--- src/rtl/vga_draw_pkg.sv ---
`default_nettype none
// ============================================================================
// Module      : vga_draw_pkg
// Description : Screen geometry, default box size, requester indices and FSM
//               state encoding shared by the VGA draw arbiter.
// Revision    : 1.0 - initial release
// ============================================================================
package vga_draw_pkg;

    localparam int SCREEN_W  = 160;
    localparam int SCREEN_H  = 120;
    localparam int DEF_BOX_W = 4;
    localparam int DEF_BOX_H = 3;

    localparam logic [1:0] REQ_BOARD = 2'd0;
    localparam logic [1:0] REQ_P1    = 2'd1;
    localparam logic [1:0] REQ_P2    = 2'd2;

    typedef enum logic [1:0] {
        ST_IDLE = 2'd0,
        ST_DRAW = 2'd1,
        ST_DONE = 2'd2
    } draw_state_t;

endpackage
`default_nettype wire

--- src/rtl/draw_req_arbiter.sv ---
`default_nettype none
// ============================================================================
// Module      : draw_req_arbiter
// Description : Fixed priority for the board sequencer, round-robin between
//               the two players; pointer advances only when a box completes.
// Revision    : 1.0 - initial release
// ============================================================================
module draw_req_arbiter
    import vga_draw_pkg::*;
(
    input  logic       clk,
    input  logic       reset,
    input  logic [2:0] req,
    input  logic       served_valid,
    input  logic [1:0] served_idx,
    output logic       grant_valid,
    output logic [1:0] grant_idx
);

    // High when player two should win the next player tie.
    logic r_prefer_p2;

    always_ff @(posedge clk) begin
        if (reset) begin
            r_prefer_p2 <= 1'b0;
        end else if (served_valid) begin
            if (served_idx == REQ_P1) begin
                r_prefer_p2 <= 1'b1;
            end else if (served_idx == REQ_P2) begin
                r_prefer_p2 <= 1'b0;
            end
        end
    end

    always_comb begin
        grant_valid = |req;
        grant_idx   = REQ_BOARD;
        if (req[0]) begin
            grant_idx = REQ_BOARD;
        end else if (req[1] && req[2]) begin
            grant_idx = r_prefer_p2 ? REQ_P2 : REQ_P1;
        end else if (req[1]) begin
            grant_idx = REQ_P1;
        end else if (req[2]) begin
            grant_idx = REQ_P2;
        end
    end

endmodule
`default_nettype wire

--- src/rtl/vga_draw_arbiter.sv ---
`default_nettype none
// ============================================================================
// Module      : vga_draw_arbiter
// Description : Grants one of three requesters and rasters its BOX_W x BOX_H
//               box to the VGA adapter, one pixel per cycle.
// Revision    : 1.0 - initial release
// ============================================================================
module vga_draw_arbiter
    import vga_draw_pkg::*;
#(
    parameter int BOX_W = DEF_BOX_W,
    parameter int BOX_H = DEF_BOX_H
) (
    input  logic        clk,
    input  logic        reset,
    input  logic [2:0]  req,
    input  logic [23:0] req_x,
    input  logic [20:0] req_y,
    input  logic [8:0]  req_colour,
    output logic [2:0]  done,
    output logic        busy,
    output logic [7:0]  vga_x,
    output logic [6:0]  vga_y,
    output logic [2:0]  vga_colour,
    output logic        vga_plot
);

    localparam logic [2:0] c_last_cx = 3'(BOX_W - 1);
    localparam logic [2:0] c_last_cy = 3'(BOX_H - 1);

    draw_state_t r_state, w_next_state;

    logic       w_grant_valid;
    logic [1:0] w_grant_idx;
    logic [7:0] w_sel_x;
    logic [6:0] w_sel_y;
    logic [2:0] w_sel_colour;

    logic [1:0] r_winner;
    logic [7:0] r_base_x;
    logic [6:0] r_base_y;
    logic [2:0] r_colour;
    logic [2:0] r_cx, r_cy;
    logic [7:0] r_hold_x;
    logic [6:0] r_hold_y;
    logic [2:0] r_hold_colour;

    logic [7:0] w_pix_x;
    logic [6:0] w_pix_y;
    logic       w_last_cx, w_last_cy, w_on_screen, w_drawing, w_finishing;

    draw_req_arbiter u_arb (
        .clk          (clk),
        .reset        (reset),
        .req          (req),
        .served_valid (w_finishing),
        .served_idx   (r_winner),
        .grant_valid  (w_grant_valid),
        .grant_idx    (w_grant_idx)
    );

    always_comb begin
        w_sel_x      = req_x[7:0];
        w_sel_y      = req_y[6:0];
        w_sel_colour = req_colour[2:0];
        case (w_grant_idx)
            REQ_P1: begin
                w_sel_x      = req_x[15:8];
                w_sel_y      = req_y[13:7];
                w_sel_colour = req_colour[5:3];
            end
            REQ_P2: begin
                w_sel_x      = req_x[23:16];
                w_sel_y      = req_y[20:14];
                w_sel_colour = req_colour[8:6];
            end
            default: ;
        endcase
    end

    // Coordinates wrap naturally at 8/7 bits.
    assign w_pix_x     = r_base_x + {5'd0, r_cx};
    assign w_pix_y     = r_base_y + {4'd0, r_cy};
    assign w_last_cx   = (r_cx == c_last_cx);
    assign w_last_cy   = (r_cy == c_last_cy);
    assign w_on_screen = (w_pix_x < 8'(SCREEN_W)) && (w_pix_y < 7'(SCREEN_H));
    assign w_drawing   = (r_state == ST_DRAW);
    assign w_finishing = (r_state == ST_DONE);

    always_ff @(posedge clk) begin
        if (reset) begin
            r_state <= ST_IDLE;
        end else begin
            r_state <= w_next_state;
        end
    end

    always_comb begin
        w_next_state = r_state;
        case (r_state)
            ST_IDLE: if (w_grant_valid) w_next_state = ST_DRAW;
            ST_DRAW: if (w_last_cx && w_last_cy) w_next_state = ST_DONE;
            ST_DONE: w_next_state = ST_IDLE;
            default: w_next_state = ST_IDLE;
        endcase
    end

    always_ff @(posedge clk) begin
        if (reset) begin
            r_winner      <= REQ_BOARD;
            r_base_x      <= 8'd0;
            r_base_y      <= 7'd0;
            r_colour      <= 3'd0;
            r_cx          <= 3'd0;
            r_cy          <= 3'd0;
            r_hold_x      <= 8'd0;
            r_hold_y      <= 7'd0;
            r_hold_colour <= 3'd0;
        end else begin
            case (r_state)
                ST_IDLE: begin
                    if (w_grant_valid) begin
                        r_winner <= w_grant_idx;
                        r_base_x <= w_sel_x;
                        r_base_y <= w_sel_y;
                        r_colour <= w_sel_colour;
                        r_cx     <= 3'd0;
                        r_cy     <= 3'd0;
                    end
                end
                ST_DRAW: begin
                    // Off-screen pixels still update the held values.
                    r_hold_x      <= w_pix_x;
                    r_hold_y      <= w_pix_y;
                    r_hold_colour <= r_colour;
                    if (w_last_cx) begin
                        r_cx <= 3'd0;
                        if (!w_last_cy) r_cy <= r_cy + 3'd1;
                    end else begin
                        r_cx <= r_cx + 3'd1;
                    end
                end
                default: ;
            endcase
        end
    end

    assign busy       = (r_state != ST_IDLE);
    assign vga_plot   = w_drawing && w_on_screen;
    assign vga_x      = w_drawing ? w_pix_x  : r_hold_x;
    assign vga_y      = w_drawing ? w_pix_y  : r_hold_y;
    assign vga_colour = w_drawing ? r_colour : r_hold_colour;
    assign done[0]    = w_finishing && (r_winner == REQ_BOARD);
    assign done[1]    = w_finishing && (r_winner == REQ_P1);
    assign done[2]    = w_finishing && (r_winner == REQ_P2);

endmodule
`default_nettype wire

--- config.mk ---
export PLATFORM = ihp-sg13g2
export DESIGN_NAME = vga_draw_arbiter
export DESIGN_NICKNAME = d
export VERILOG_FILES = /design/src/rtl/vga_draw_pkg.sv /design/src/rtl/draw_req_arbiter.sv /design/src/rtl/vga_draw_arbiter.sv
export SDC_FILE = /design/constraint.sdc
export NUM_CORES = 1
export LEC_CHECK = 0
export ABC_AREA = 1
export BUFFER_PORTS_ARGS = -buffer_cell sg13g2_buf_2
export CORE_MARGIN = 20
export CORE_UTILIZATION = 31
export DETAILED_ROUTE_END_ITERATION = 8
export HOLD_SLACK_MARGIN = 0.08
export MAX_ROUTING_LAYER = Metal4
export PLACE_DENSITY = 0.59
export SETUP_SLACK_MARGIN = 0.05
export SLEW_MARGIN = 20
export SYNTH_ARGS = -nofsm -noshare
export SYNTH_HDL_FRONTEND = slang
export SYNTH_SLANG_ARGS = --single-unit
--- constraint.sdc ---
create_clock -name clk -period 1.35 [get_ports clk]
set_input_delay 0.2025 -clock clk [delete_from_list [all_inputs] [get_ports clk]]
set_output_delay 0.2025 -clock clk [all_outputs]
set_load 0.02 [all_outputs]
==> run metrics, run 1 <==
Worst Hold Depth 2; Crit path arrival time between 1000 and 1500 ps; Pins Over Slew Limit 0; DR iter-0 viols ~120; # hold bufs at CTS 0; Max Buffers Root-to-Sink 2; critical path class flip-flop to output port; crit path max fanout 3; Metal3 WL post-DR between 5 and 6 mm; cell area after placement between 6000 and 7000 um^2; kind of cell adding the most delay to the critical path simple AND/OR/NAND/NOR gates; Hold Fails Final Rpt 0; FF-to-FF setup slack -120 ps; sequential area share after synthesis between 40% and 50%; GPL Wtd Cong between 0.7 and 0.8; CTS tree done; vias in the first global route 2896; Worst Path Required approximately 1200 ps; largest net degree at the start of global routing 9; final worst setup slack -172.8 ps; FF+latch count, synth 47; crit-path cells nand2_2, o21ai_1, nand2_2, nand2_2, nand3_1, nor2b_2, nand2_2, nand2_2, nand3_1, nand2_2, inv_2, buf_8; CP endpoint kind output port; worst vdd ir between 8000 and 9000 uV; Synth Cell Area 4757 um^2; endpoints failing setup 10; delay of the slowest cell on the worst path approximately 200 ps; max_cap viols 0; maximum clock rate 656.7 MHz; final core utilization 44.54%; total chip power between 3 and 4 mW; remaining global-route overflow 0; Rows 32; Starting Density a little under a third; Sink Count 47; Hold Path End r_hold_colour[1]$_SDFF_PP0_; Crit-path slowest cell dfrbpq_2; RR Startpoint r_base_x[0]$_SDFFE_PP0P_; status finished, violations left; dpl hpwl ~9.7 mm; Die X approximately 160 um; drt via density around 5.1; I/O pin count 82; Mean Syn Cell Area 14.33 um^2; max-fanout violation count 0; power per cell area approximately 470 nW/um^2; Clock Tree Root buf_4; Routed WL 12.11 mm; design area about 6600 um^2; Crit path top cell by count nand2_2; fraction of layout cells with a size suffix above 1 about a quarter; first-pass GRT wire length 18.56 mm; Non-Filler Instances 530; Critical Path Source Type flip-flop; initial antenna violation count 0; CTS H-tree depth 3; worst r2r dst r_hold_x[7]$_SDFF_PP0_; All-Layer GR Usage ~8.8%; DIE AREA approximately 27000 um^2; Skew-Pair Late Insertion Delay ~230 ps; Netlist cell types 23; Reg clk slew, reported paths 40 ps; Via Count 2700; Buf/Inv on CP 2; fin crit share 112.8%; synth top area cells dfrbpq_1, nand2_1, a21oi_1; clock skew approximately 3.4 ps; Nets slightly below 600; IO Port Bufs 81; commonest non-fill, non-tap cell in the layout buf_2; RSZ-0062 raised after global routing yes; Min Hold Slack around 140 ps; Hold Startpoint reset; most frequent cells in the layout buf_2, buf_1, nand2_1; largest area contributor in the netlist dfrbpq_1; DP Cell Count around 480; antenna-violating nets left 0; post-synthesis instance total approximately 330; routed len/inst about 23 um; n_diodes 0; Yosys top cell area share roughly half; min-delay worst type input port to flip-flop; Slew HR 90.81%; R2R cell count 16; well-tap cell count 0; Metal4 Routed Length 78 um; Final min period 1523 ps; Worst-Margin Slew between 200 and 250 ps; failing checks negative setup slack; area grow syn2layout 39.70%; CTS Buf Count 9; Die Ht between 150 and 200 um; core box area approximately 15000 um^2; Synth warnings 1; Metal2 wire length 6.360 mm; Leakage between 500 and 600 nW; DRC 0; DRT Pass-1 Iters 4
==> cell families (layout without fill, tap and decap cells) <==
logic type      count (synthesis)  count (layout)  synth area share [%]
other cells                     1              47                0.1526
buf+inv                        46             198                 5.836
xor+xnor                        8               8                 2.441
compound gates                 84              84                 18.23
flops                          47              47                 48.40
simple gates                  146             146                 24.94
==> state kept, by name (all words and copies together) (netlist names) <==
register and flops:
r_base_x 8, r_hold_x 8, r_base_y 7, r_hold_y 7
r_colour 3, r_cx 3, r_cy 3, r_hold_colour 3
r_state 2, r_winner 2, u_arb.r_prefer_p2 1
==> metrics by stage <==
stage               TNS (ps)  setup WS [ps]
finish                 -1374         -172.8
global route           -2513         -304.0
CTS                    -1553         -168.4
detailed placement         0          15.92
global placement           0          46.15
floorplan                  0          75.92
==> Yosys cell counts, drive strengths merged <==
library cell	number
a22oi	7
buf	13
a21oi	40
a221oi	14
a21o	3
and2	1
nor2	30
nor2b	18
o21ai	20
xnor2	4
nor3	7
dfrbpq	47
nand2b	9
tiehi	1
xor2	4
inv	33
nand2	64
nand3	17
==> worst max path at each step <==
stage | from | to | slack [ps] | cells past startpoint
global placement | r_base_x[0]$_SDFFE_PP0P_ | vga_x[7] | 50 | 12
global route | r_base_x[0]$_SDFFE_PP0P_ | vga_x[7] | -300 | 12
detailed placement | r_cy[1]$_SDFFE_PP0P_ | vga_y[5] | 20 | 12
floorplan | r_cx[0]$_SDFFE_PP0P_ | vga_plot | 80 | 10
finish | r_base_x[0]$_SDFFE_PP0P_ | vga_x[7] | -170 | 12
CTS | r_base_x[0]$_SDFFE_PP0P_ | vga_x[5] | -170 | 11
==> repair_timing <==
action,4_1_cts,5_1_grt
endpoints found under the setup margin,18,23
pin swaps,18,16
endpoints found under the hold margin,0,0
gates resized for setup,31,19
setup buffers,49,13
==> power breakdown <==
| part | switching [mW] | total (mW) | internal, mW |
|---|---|---|---|
| sequential | 0.0383 | 2.04 | 2.00 |
| combinational | 0.296 | 0.552 | 0.257 |
| clock | 0.303 | 0.551 | 0.247 |
==> layer usage <==
layer | GRT usage (%) | vias up | share of wire [%]
Metal3 | 10.77 | 28 | 47
Metal4 | 0 | 0 | 0.64
Metal2 | 14.88 | 1174 | 53
Metal5 | - | - | 0
Metal1 | - | 1498 | -
==> area by class of cell <==
cell class              count  area [um^2]
clock inverters             1        5.443
fillers                   958         8275
repair buffers            155         1426
inverters                  33        205.0
multi-input cells         238         2217
clock buffers               9        130.6
tie cells                  47        341.1
flip-flops and latches     47         2321
==> worst register-to-register path, stage delays in order (launching register included) <==
cell      delay [ps]
dfrbpq_2         200
nand2_2           60
o21ai_1          140
nand2_2           80
nand2_2           40
nand3_1          100
nor2b_2           90
nand2_2           70
nand2_2           40
nand3_1           90
nand2_2           70
buf_1             70
buf_1             70
buf_1             80
buf_1             70
buf_2             80
nor2b_2           30
Power figures use the tool's default switching activity.
==> run 2: changes to the inputs <==
Settings changed: CORE_MARGIN 20 to unset.
==> run 2 against run 1 <==
Effect of this change:
- the flow still finishes with violations (negative setup slack)
- via count decreased by 0.44%
- utilization decreased by 0.55 points
- critical path depth decreased by 1
- largest power group unchanged
- first-iteration DRC count increased by 23%
- sequential power about the same
==> run metrics, run 2 (same netlist as run 1, synthesis figures left out) <==
area grow syn2layout 37.99%; Pins Over Slew Limit 0; All-Layer GR Usage 8.918%; CTS tree done; max_cap viols 0; Die Ht roughly 160 um; post-placement setup slack slightly above 10 ps; endpoints failing setup 9; DRT Pass-1 Iters 4; crit path from r_base_x[1]$_SDFFE_PP0P_; critical path class flip-flop to output port; Skew-Pair Late Insertion Delay roughly 230 ps; min-delay worst type input port to flip-flop; Worst Path Required ~1200 ps; dpl hpwl 9.464 mm; Rows 32; power per cell area 478.4 nW/um^2; DIE AREA around 25000 um^2; worst vdd ir roughly 15000 uV; max-fanout violation count 0; Metal3 WL post-DR between 5 and 6 mm; status finished, violations left; GR Util Metal4 0.08916%; well-tap cell count 0; Metal4 Routed Length about 150 um; CTS H-tree depth 3; Starting Density 31.88%; global-route track usage on Metal2 between 10% and 20%; Clock Tree Root buf_4; core box area 14920 um^2; Reg clk slew, reported paths approximately 50 ps; setup TNS -1508 ps; Via Count around 2700; Nets 583; Final min period around 1500 ps; RSZ-0062 raised after global routing yes; critical path depth 11; worst r2r dst r_hold_y[2]$_SDFF_PP0_; commonest non-fill, non-tap cell in the layout buf_2; Non-Filler Instances 523; antenna-violating nets left 0; first-pass GRT wire length about 19 mm; kind of cell adding the most delay to the critical path simple AND/OR/NAND/NOR gates; R2R cell count 11; biggest regs r_base_x x8, r_hold_x x8; Worst Hold Depth 2; Min Hold Slack approximately 170 ps; Leakage roughly 550 nW; Slew HR about nine tenths; crit path max fanout 3; GPL Wtd Cong ~0.72; DR iter-0 viols ~150; Routed WL around 12 mm; Crit path arrival time about 1400 ps; delay of the slowest cell on the worst path about 200 ps; final core utilization between 40% and 50%; Crit-path slowest cell dfrbpq_2; largest net degree at the start of global routing 9; Metal3 Usage GRT between 10 and 15%; CP endpoint kind output port; Max Buffers Root-to-Sink 2; Critical Path Source Type flip-flop; failing checks negative setup slack; # hold bufs at CTS 0; IO Port Bufs 81; fraction of layout cells with a size suffix above 1 about a quarter; DRC 0; Die X around 160 um; most frequent cells in the layout buf_2, buf_1, nand2_1; Metal2 wire length 6.010 mm; Worst-Margin Slew 234.2 ps; maximum clock rate 645.2 MHz; clock skew 6.749 ps; vias in the first global route ~2900; crit-path cells nor2_2, o21ai_1, nand2_2, nand2_2, nand3_1, buf_2, xor2_1, nor2_1, nor2b_1, inv_1, buf_2; initial antenna violation count 0; I/O pin count 82; FF-to-FF setup slack 110 ps; fin crit share 114.8%; Sink Count 47; RR Startpoint r_cy[1]$_SDFFE_PP0P_; drt via density about 5.1; DP Cell Count between 400 and 500; Buf/Inv on CP 3; grt peak-use layer Metal2; final worst setup slack -200.0 ps; routed len/inst ~23 um; worst setup path endpoint vga_x[5]; n_diodes 0; remaining global-route overflow 0; CTS Buf Count 9; Hold Fails Final Rpt 0
run 2: cell types whose count changed in the layout (fill, tap and decap cells not counted):
cell,change
buf_1,-8
dfrbpq_1,+3
dfrbpq_2,-3
buf_2,+2
buf_8,-1
inv_1,+1
inv_2,-1
inv_4,+1
inv_8,-1
nand2_1,+1
nand2_2,-1
run 2: worst min-delay path by stage:
stage	start	end	slack, ps
floorplan	r_hold_colour[0]$_SDFF_PP0_	r_hold_colour[0]$_SDFF_PP0_	280
global placement	r_hold_colour[2]$_SDFF_PP0_	r_hold_colour[2]$_SDFF_PP0_	290
detailed placement	r_hold_colour[2]$_SDFF_PP0_	r_hold_colour[2]$_SDFF_PP0_	300
CTS	reset	r_hold_colour[0]$_SDFF_PP0_	170
global route	reset	r_hold_colour[0]$_SDFF_PP0_	160
finish	reset	r_hold_colour[1]$_SDFF_PP0_	170
run 2: final cells by class:
cell class / count / area (um^2)
multi-input combinational: 238 / 2214
sequential: 47 / 2315
tie: 47 / 341.1
inverter: 33 / 196.0
clock inverter: 1 / 5.443
timing repair buffer: 148 / 1363
clock buffer: 9 / 130.6
fill: 946 / 8357
run 2: what timing repair did:
action / 4_1_cts / 5_1_grt
gates cloned: 0 / 0
setup buffers: 51 / 8
gates resized for setup: 28 / 17
endpoints found under the setup margin: 18 / 24
pin swaps: 13 / 14
run 2: power by group:
part           internal, mW  switching, mW
registers              2.00         0.0374
clock network         0.248          0.318
logic                 0.248          0.289
run 2: per-layer routing:
layer	part of all wire [%]	vias to the layer above
Metal5	0	-
Metal4	1.3	0
Metal3	48	26
Metal2	51	1173
Metal1	-	1489
run 2: through the flow:
step	instance area, um^2	power [mW]
after floorplan	5091	2.314
after global placement	6006	2.514
after detailed placement	6006	2.521
after CTS	6559	3.148
after global routing	6565	3.275
final	6565	3.141
==> run 3: changes to the inputs <==
Settings changed: HOLD_SLACK_MARGIN 0.08 to unset, SETUP_SLACK_MARGIN 0.05 to unset.
==> run 3 against run 2 <==
Effect of this change:
- the run still ends with negative setup slack unresolved
- maximum frequency rose by 0.19%
- first-iteration DRC count rose by 2.0%
- non-clock buffer count fell by 4
- clock skew barely moved
- critical path type unchanged
- largest cell class unchanged
- largest power group unchanged
==> run metrics, run 3 (same netlist as run 1, synthesis figures left out) <==
area grow syn2layout 36.61%; drt via density 5.160; I/O pin count 82; critical path depth 11; Worst Path Required roughly 1200 ps; core box area ~15000 um^2; most frequent cells in the layout buf_2, buf_1, nand2_1; status finished, violations left; clock skew between 7 and 8 ps; antenna-violating nets left 0; crit path max fanout 2; Hold Fails Final Rpt 0; Crit path top cell by count nand2_2; failing checks negative setup slack; fraction of layout cells with a size suffix above 1 between 20% and 30%; multi-input logic area 2204 um^2; fill cell count 954; CTS H-tree depth 3; Switching Fraction 20.38%; power per cell area ~480 nW/um^2; DIE AREA around 25000 um^2; Nets between 500 and 600; Critical Path Source Type flip-flop; design area roughly 6500 um^2; Die X around 160 um; crit-path cells nand2_2, o21ai_1, nand2_2, nand2_2, nand3_1, buf_2, xor2_1, nor2_1, nor2b_1, inv_1, buf_2; n_diodes 0; GPL Wtd Cong about 0.72; # hold bufs at CTS 0; Seq. cell area between 2000 and 2500 um^2; Die Ht ~160 um; final worst setup slack -197.0 ps; Min Hold Slack between 150 and 200 ps; kind of cell adding the most delay to the critical path simple AND/OR/NAND/NOR gates; All-Layer GR Usage under 10%; RSZ-0062 raised after global routing yes; routed len/inst about 23 um; Max Buffers Root-to-Sink 2; Leakage ~550 nW; CTS Buf Count 9; Routed WL around 12 mm; IO Port Bufs 81; Crit path arrival time 1340 ps; well-tap cell count 0; commonest non-fill, non-tap cell in the layout buf_2; endpoints failing setup 9; Reg clk slew, reported paths about 50 ps; Crit-path slowest cell dfrbpq_2; Starting Density between 30% and 40%; DR iter-0 viols 154; R2R cell count 10; Metal3 WL post-DR 5.665 mm; initial antenna violation count 0; first-pass GRT wire length ~18 mm; dpl hpwl roughly 9.5 mm; Slew HR roughly nine tenths; DRC 0; largest net degree at the start of global routing 9; Sink Count 47; worst vdd ir between 20000 and 30000 uV; vias in the first global route 2914; Comb pwr share roughly 17%; Metal4 Routed Length approximately 160 um; Skew-Pair Late Insertion Delay 230 ps; min-delay worst type input port to flip-flop; max_cap viols 0; Clock Tree Root buf_4; Final min period 1547 ps; Pins Over Slew Limit 0; Reg power frac between 60% and 70%; critical path class flip-flop to output port; Buf/Inv on CP 3; Metal2 wire length roughly 6.0 mm; cell-internal power between 2 and 2.5 mW; Worst-Margin Slew 231.2 ps; CP endpoint kind output port; Rows 32; delay of the slowest cell on the worst path ~200 ps; max-fanout violation count 0; cell area after placement roughly 6000 um^2; Worst Hold Depth 2; fin crit share 114.6%; P_sw 636.4 uW; clock power share between 15 and 20%; DRT Pass-1 Iters 4; biggest regs r_base_x x8, r_hold_x x8; maximum clock rate between 600 and 700 MHz; Via Count around 2700; remaining global-route overflow 0; CTS tree done
-- run 3: changes by cell type in the layout (fill, tap and decap cells not counted), sizes merged --
cell / previous run / this run
buf: 157 / 153
-- run 3: routing by layer --
layer	vias to the layer above	part of all wire, %	track usage (%)
Metal5	-	0	-
Metal4	0	1.3	0.01783
Metal1	1483	-	-
Metal3	27	48	11.27
Metal2	1168	51	14.62
-- run 3: power by group through the flow --
stage,clock network (mW),logic (mW),registers (mW)
final,0.563,0.522,2.04
after global routing,0.631,0.586,2.04
after CTS,0.581,0.522,2.04
after detailed placement,0,0.463,2.06
after global placement,0,0.457,2.06
after floorplan,0,0.267,2.05
-- run 3: cell type report --
class / instances / area share, %
flip-flops and latches: 47 / 35.62
multi-input cells: 238 / 33.92
repair buffers: 144 / 20.16
tie cells: 47 / 5.248
inverters: 33 / 2.959
clock buffers: 9 / 2.010
clock inverters: 1 / 0.08375
-- run 3: worst paths after layout --
kind | to | slack [ps] | startpoint
worst max register to register | r_hold_x[6]$_SDFF_PP0_ | 130 | r_base_x[0]$_SDFFE_PP0P_
worst max-delay path | vga_x[5] | -200 | r_base_x[0]$_SDFFE_PP0P_
worst min-delay path | r_hold_colour[1]$_SDFF_PP0_ | 170 | reset
worst min register to register | r_cx[2]$_SDFFE_PP0P_ | 300 | r_cx[2]$_SDFFE_PP0P_
-- run 3: repair_timing --
item / in CTS / in global routing
endpoints found under the setup margin: 14 / 21
setup buffers: 44 / 5
pin swaps: 12 / 10
resized for setup: 24 / 14
-- run 3: metrics by stage --
step                      cells  setup WS, ps  power, mW  utilization, %  TNS, ps
after CTS                   528        -160.9      3.139           43.59    -1502
final                       519        -197.0      3.122           43.56    -1481
after global placement      483         50.06      2.514           40.25        0
after floorplan             378         75.92      2.314               -        0
after detailed placement    483         10.08      2.521           40.25        0
after global routing        519        -347.6      3.260           43.56    -2838
